## src/rtl/teletext_packet_decoder.sv

```systemverilog
// Teletext packet decoder: frames on clock run-in + framing code, Hamming 8/4 decodes MRAG,
// streams payload characters. Optional payload odd-parity checking enabled by PARITY_CHECK_EN.
module teletext_packet_decoder #(
    parameter int ROW_BYTES = 40
) (
    input  logic       read_clk,
    input  logic       reset,
    input  logic [7:0] fifo_data,
    input  logic       fifo_empty,
    output logic       fifo_read_en,
    output logic [6:0] char_out,
    output logic [5:0] char_col,
    output logic [4:0] char_row,
    output logic [2:0] char_mag,
    output logic       char_valid,
    output logic       pkt_done,
    output logic       ham_err,
    output logic [7:0] parity_err_count
);

    localparam logic [1:0] HUNT  = 2'd0;
    localparam logic [1:0] MRAG1 = 2'd1;
    localparam logic [1:0] MRAG2 = 2'd2;
    localparam logic [1:0] DATA  = 2'd3;

    localparam logic [5:0] LAST_COL = 6'(ROW_BYTES - 1);

    logic [1:0] state;
    logic [1:0] match_cnt;
    logic [5:0] col;
    logic [2:0] mag_pend;
    logic       row0_pend;
    logic [4:0] row_lat;
    logic [2:0] mag_lat;
    logic       byte_valid;
    logic       run;

    logic       mrag_err;
    logic [3:0] nibble;
    logic [6:0] data_char;
    logic       parity_fail;

    // Syndrome decode: A/B/C are the three inverted-parity checks, D is whole-byte odd parity.
    // D failing means a single flip (correct it); D passing with a bad A/B/C means a double flip.
    function automatic logic [4:0] ham_decode(input logic [7:0] b);
        logic       chk_a;
        logic       chk_b;
        logic       chk_c;
        logic       chk_d;
        logic [2:0] syn;
        logic [3:0] n;
        chk_a = b[0] ^ b[1] ^ b[5] ^ b[7];
        chk_b = b[2] ^ b[1] ^ b[3] ^ b[7];
        chk_c = b[4] ^ b[1] ^ b[3] ^ b[5];
        chk_d = ^b;
        syn   = {~chk_c, ~chk_b, ~chk_a};
        n     = {b[7], b[5], b[3], b[1]};
        if (chk_d) begin
            ham_decode = {(syn != 3'b000), n};
        end else begin
            case (syn)
                3'b111:  n[0] = ~n[0];
                3'b110:  n[1] = ~n[1];
                3'b101:  n[2] = ~n[2];
                3'b011:  n[3] = ~n[3];
                default: n = n;
            endcase
            ham_decode = {1'b0, n};
        end
    endfunction

    always_comb begin
        {mrag_err, nibble} = ham_decode(fifo_data);
    end

`ifdef PARITY_CHECK_EN
    always_comb begin
        parity_fail = ~(^fifo_data);
        data_char   = parity_fail ? 7'h20 : fifo_data[6:0];
    end

    always_ff @(posedge read_clk or negedge reset) begin
        if (!reset) begin
            parity_err_count <= 8'd0;
        end else if (byte_valid && state == DATA && parity_fail && parity_err_count != 8'hFF) begin
            parity_err_count <= parity_err_count + 8'd1;
        end
    end
`else
    always_comb begin
        parity_fail = 1'b0;
        data_char   = fifo_data[6:0];
    end

    assign parity_err_count = 8'd0;
`endif

    // run holds pops off until the first edge after reset release.
    assign fifo_read_en = run & ~fifo_empty;

    always_ff @(posedge read_clk or negedge reset) begin
        if (!reset) begin
            state      <= HUNT;
            match_cnt  <= 2'd0;
            col        <= 6'd0;
            mag_pend   <= 3'd0;
            row0_pend  <= 1'b0;
            row_lat    <= 5'd0;
            mag_lat    <= 3'd0;
            byte_valid <= 1'b0;
            run        <= 1'b0;
            char_out   <= 7'd0;
            char_col   <= 6'd0;
            char_row   <= 5'd0;
            char_mag   <= 3'd0;
            char_valid <= 1'b0;
            pkt_done   <= 1'b0;
            ham_err    <= 1'b0;
        end else begin
            run        <= 1'b1;
            byte_valid <= fifo_read_en;
            char_valid <= 1'b0;
            pkt_done   <= 1'b0;
            ham_err    <= 1'b0;
            if (byte_valid) begin
                case (state)
                    HUNT: begin
                        if (match_cnt == 2'd2 && fifo_data == 8'h27) begin
                            match_cnt <= 2'd0;
                            state     <= MRAG1;
                        end else if (fifo_data == 8'h55) begin
                            if (match_cnt != 2'd2) begin
                                match_cnt <= match_cnt + 2'd1;
                            end
                        end else begin
                            match_cnt <= 2'd0;
                        end
                    end
                    MRAG1: begin
                        if (mrag_err) begin
                            ham_err <= 1'b1;
                            state   <= HUNT;
                        end else begin
                            mag_pend  <= nibble[2:0];
                            row0_pend <= nibble[3];
                            state     <= MRAG2;
                        end
                    end
                    MRAG2: begin
                        if (mrag_err) begin
                            ham_err <= 1'b1;
                            state   <= HUNT;
                        end else begin
                            row_lat <= {nibble, row0_pend};
                            mag_lat <= mag_pend;
                            col     <= 6'd0;
                            state   <= DATA;
                        end
                    end
                    default: begin
                        char_valid <= 1'b1;
                        char_out   <= data_char;
                        char_col   <= col;
                        char_row   <= row_lat;
                        char_mag   <= mag_lat;
                        if (col == LAST_COL) begin
                            pkt_done <= 1'b1;
                            col      <= 6'd0;
                            state    <= HUNT;
                        end else begin
                            col <= col + 6'd1;
                        end
                    end
                endcase
            end
        end
    end

endmodule

```

## config.mk

```make
export PLATFORM = asap7
export DESIGN_NAME = teletext_packet_decoder
export DESIGN_NICKNAME = d
export VERILOG_FILES = /design/src/rtl/teletext_packet_decoder.sv
export SDC_FILE = /design/constraint.sdc
export NUM_CORES = 1
export LEC_CHECK = 0
export BUFFER_PORTS_ARGS = -buffer_cell BUFx2_ASAP7_75t_R
export CORE_MARGIN = 1.5
export CORE_UTILIZATION = 60
export CORNER = BC
export CTS_BUF_LIST = BUFx4_ASAP7_75t_R
export DETAILED_ROUTE_END_ITERATION = 10
export PLACE_DENSITY = 0.87
export SLEW_MARGIN = 20
export SYNTH_ARGS = -nofsm -noshare
export SYNTH_HDL_FRONTEND = slang
export SYNTH_SLANG_ARGS = --single-unit
```

## constraint.sdc

```tcl
# times in ps, capacitances in fF
create_clock -name read_clk -period 404 [get_ports read_clk]
set_clock_uncertainty 15 [all_clocks]
set_input_delay 121.2 -clock read_clk [delete_from_list [all_inputs] [get_ports read_clk]]
set_output_delay 121.2 -clock read_clk [all_outputs]
set_load 1 [all_outputs]
```

==> run_results.csv <==
group,metric,value,unit
grt,overflow,0,
route,drc,0,
sta,tightest_slew,160,ps
synth,synth-xor-area-share,7.39,%
power,ir_drop,0.00161,V
flow_run,max_cap_violations,0,
route,dr.first_iter.drc_count,103,
floorplan,dieHeight,11.3,microns
cts,h-tree-depth,2,
power,power_density,5890,mW/mm^2
synth,synth_compound_area_share,20.1,%
route,wl_per_cell,1.64,microns
critical_path,cp_slowest_cell,"AND3x1",
cts,clk_latency,45,ps
sta,slew_headroom,49.9,%
route,drt-pass1-iter-count,3,
route,num_vias,2696,
critical_path,critPathTopFamily,"compound AO/OA/AOI/OAI gates",
floorplan,die_w,11.3,microns
grt,grt_max_degree,49,
cts,cts_tree,"done",
synth,synth-simple-area-share,19.4,%
floorplan,core_area,66.5,sq um
critical_path,reg2reg_depth,5,
route,routed_wl,686,microns
floorplan,io_pins,44,
sta,timing.hold.ws,21.5,ps
placed_design,portBuffers,35,
synth,syn_area,40.9,sq um
power,power_leakage,0.0250,uW
critical_path,crit_arrival,311,ps
min_path,hold_path_class,"flip-flop to flip-flop",
synth,synth_area_per_cell,0.147,sq um
grt,grt_first_pass_wirelength,1110,microns
synth,syn_inst,277,
synth,ys_ff_latch,48,
route,vias_per_cell,6.43,
synth,synth_comb_area_leader,"compound AO/OA/AOI/OAI gates",
floorplan,die_area,127,sq um
critical_path,slowest_delay,49,ps
placed_design,dp_hpwl,543,microns
cts,cts_buffers,5,
min_path,holdPathStages,1,
cts,clockBufferDepth,2,
final_layout,final_nets,369,
cts,cts_resized,0,
sta,finalHoldViolCount,0,
synth,ys_seq_area_share,44.5,%
final_layout,multi_input_area,19.1,sq um
critical_path,crit_required,419,ps
cts,clk_pin_slew_worst_paths,23,ps
critical_path,critPathKind,"input pin to flip-flop",
cts,cts_setup_buffers,0,
sta,finalSetupViolCount,0,
floorplan,rows,30,
status,status,"finished clean",
critical_path,path_max_fanout,10,
critical_path,cp.buffers_inverters,1,
final_layout,syn_to_final_growth,15.0,%
synth,synth_area_leaders,"DFFASRHQNx1, OA21x2, INVx1",
synth,synth_top_area_share,44.5,%
synth,synth_top_area_cell,"DFFASRHQNx1",
sta,fin_crit_sh,73.2,%
synth,synthAdderAreaFrac,0,%
cts,cts.sinks,48,
critical_path,crit_chain,"BUFx2 -> XOR2x1 -> NOR2x2 -> AOI22x1 -> AND3x1 -> OA31x2 -> AO21x2",
grt,track_usage,6.75,%
final_layout,fillers,374,
critical_path,cp.depth,7,
placed_design,gp_congestion,0.520,
cts,ctsHoldBuffers,0,
sta,slew_viol_final,0,
final_layout,drive_above_1_share,31.5,%
grt,grt_pass1_vias,2431,
final_layout,area.sequential,18.2,sq um
route,drtAntennaViolNets,0,
synth,ys_warn_count,1,
synth,ys_types,38,
floorplan,initial_core_util,61.4,%
sta,final.min_clock_period,296,ps
sta,max_freq,3380,MHz
final_layout,diodes,0,
critical_path,start_kind,"input pin",
sta,fin_setup_tns,0,ps
cts,clockRootBuffer,"BUFx4",
critical_path,end_kind,"flip-flop",
sta,grt_setup_unrepaired,"no",
cells by family after synthesis:
family,Yosys count
AO/OA/AOI/OAI,68
XOR/XNOR,18
other,2
buffers and inverters,62
flip-flops,48
AND/OR/NAND/NOR,79
cell type report:
class | count | area share, %
Clock buffer | 5 | 1.09
Multi-Input combinational cell | 165 | 40.8
Clock inverter | 3 | 0.466
Timing Repair Buffer | 37 | 5.81
Inverter | 44 | 4.10
Tap cell | 60 | 3.73
Tie cell | 57 | 5.31
Sequential cell | 48 | 38.7
placed cells by master (no fill, tap or decap), types with 3 or more instances in the layout:
cell type and n:
OR3x1 5, OR4x1 7, TIELOx1 8, NAND2x1 13
OR5x1 3, AO21x1 14, AND2x2 9, NOR2x1 11
BUFx2 35, XNOR2x1 7, OA31x2 8, AO32x1 3
OR2x2 6, XNOR2x2 7, INVx1 44, AND3x1 5
OA21x2 20, OA211x2 4, BUFx4 5, TIEHIx1 49
AND4x1 9, DFFASRHQNx1 48, AOI21x1 11
report_power, final:
part           switching (uW)  total [uW]  internal (uW)  leakage (uW)
Combinational            43.9        68.5           24.6        0.0193
Clock                    58.8        92.3           33.6      0.000527
Sequential              0.862         116            115       0.00520
Total                     104         277            173        0.0250
per-stage QoR:
step	worst slack, ps	cells	util [%]	total power [uW]	instance area [sq um]
4_1_cts	110	419	70.6	278	47.0
2_1_floorplan	106	332	-	181	43.3
3_3_place_gp	70.2	411	69.5	186	46.2
5_1_grt	104	419	70.6	286	47.0
3_5_place_dp	64.8	411	69.5	188	46.2
6_report	108	419	70.6	277	47.0
flip-flops by register name, indices dropped and copies added, names as in the netlist, 2 cells and up:
name	cells
char_col	6
char_mag	3
char_out	7
char_row	5
col	6
mag_lat	3
mag_pend	3
match_cnt	2
row_lat	5
state	2
worst register-to-register path: stages (launching register included):
cell and delay [ps]:
DFFASRHQNx1 63, INVx1 32, AND2x2 28, AND4x1 35
OR5x1 23, OA21x2 16
routing by layer:
layer  global-route usage [%]  routed length [microns]
M2                       15.2                      241
M3                       13.5                      343
M4                       2.31                       82
M5                       1.93                       18
M6                          0                        0
M7                          0                        0
final timing paths:
path	start	end	slack, ps
min in group asynchronous	reset	char_mag[0]	87
setup / recovery	fifo_data[7]	row_lat[3]	108
hold reg to reg	run	byte_valid	21
hold / removal	run	byte_valid	21
max in group asynchronous	reset	col[2]	254
setup reg to reg	state[1]	col[3]	182
cell usage after synthesis (all sizes together):
cell,n
DFFASRHQN,48
INV,44
OA21,20
BUF,18
AO21,16
XNOR2,14
NAND2,13
NOR2,12
AND4,11
AOI21,11
AND2,10
OA31,8
OR3,7
OR4,7
AND3,6
OR2,6
OA211,4
XOR2,4
AO32,3
OR5,3
AND5,2
AOI22,2
NAND3,2
OAI21,2
AO22,1
AO31,1
TIEHI,1
TIELO,1
Power figures use the tool's default switching activity.
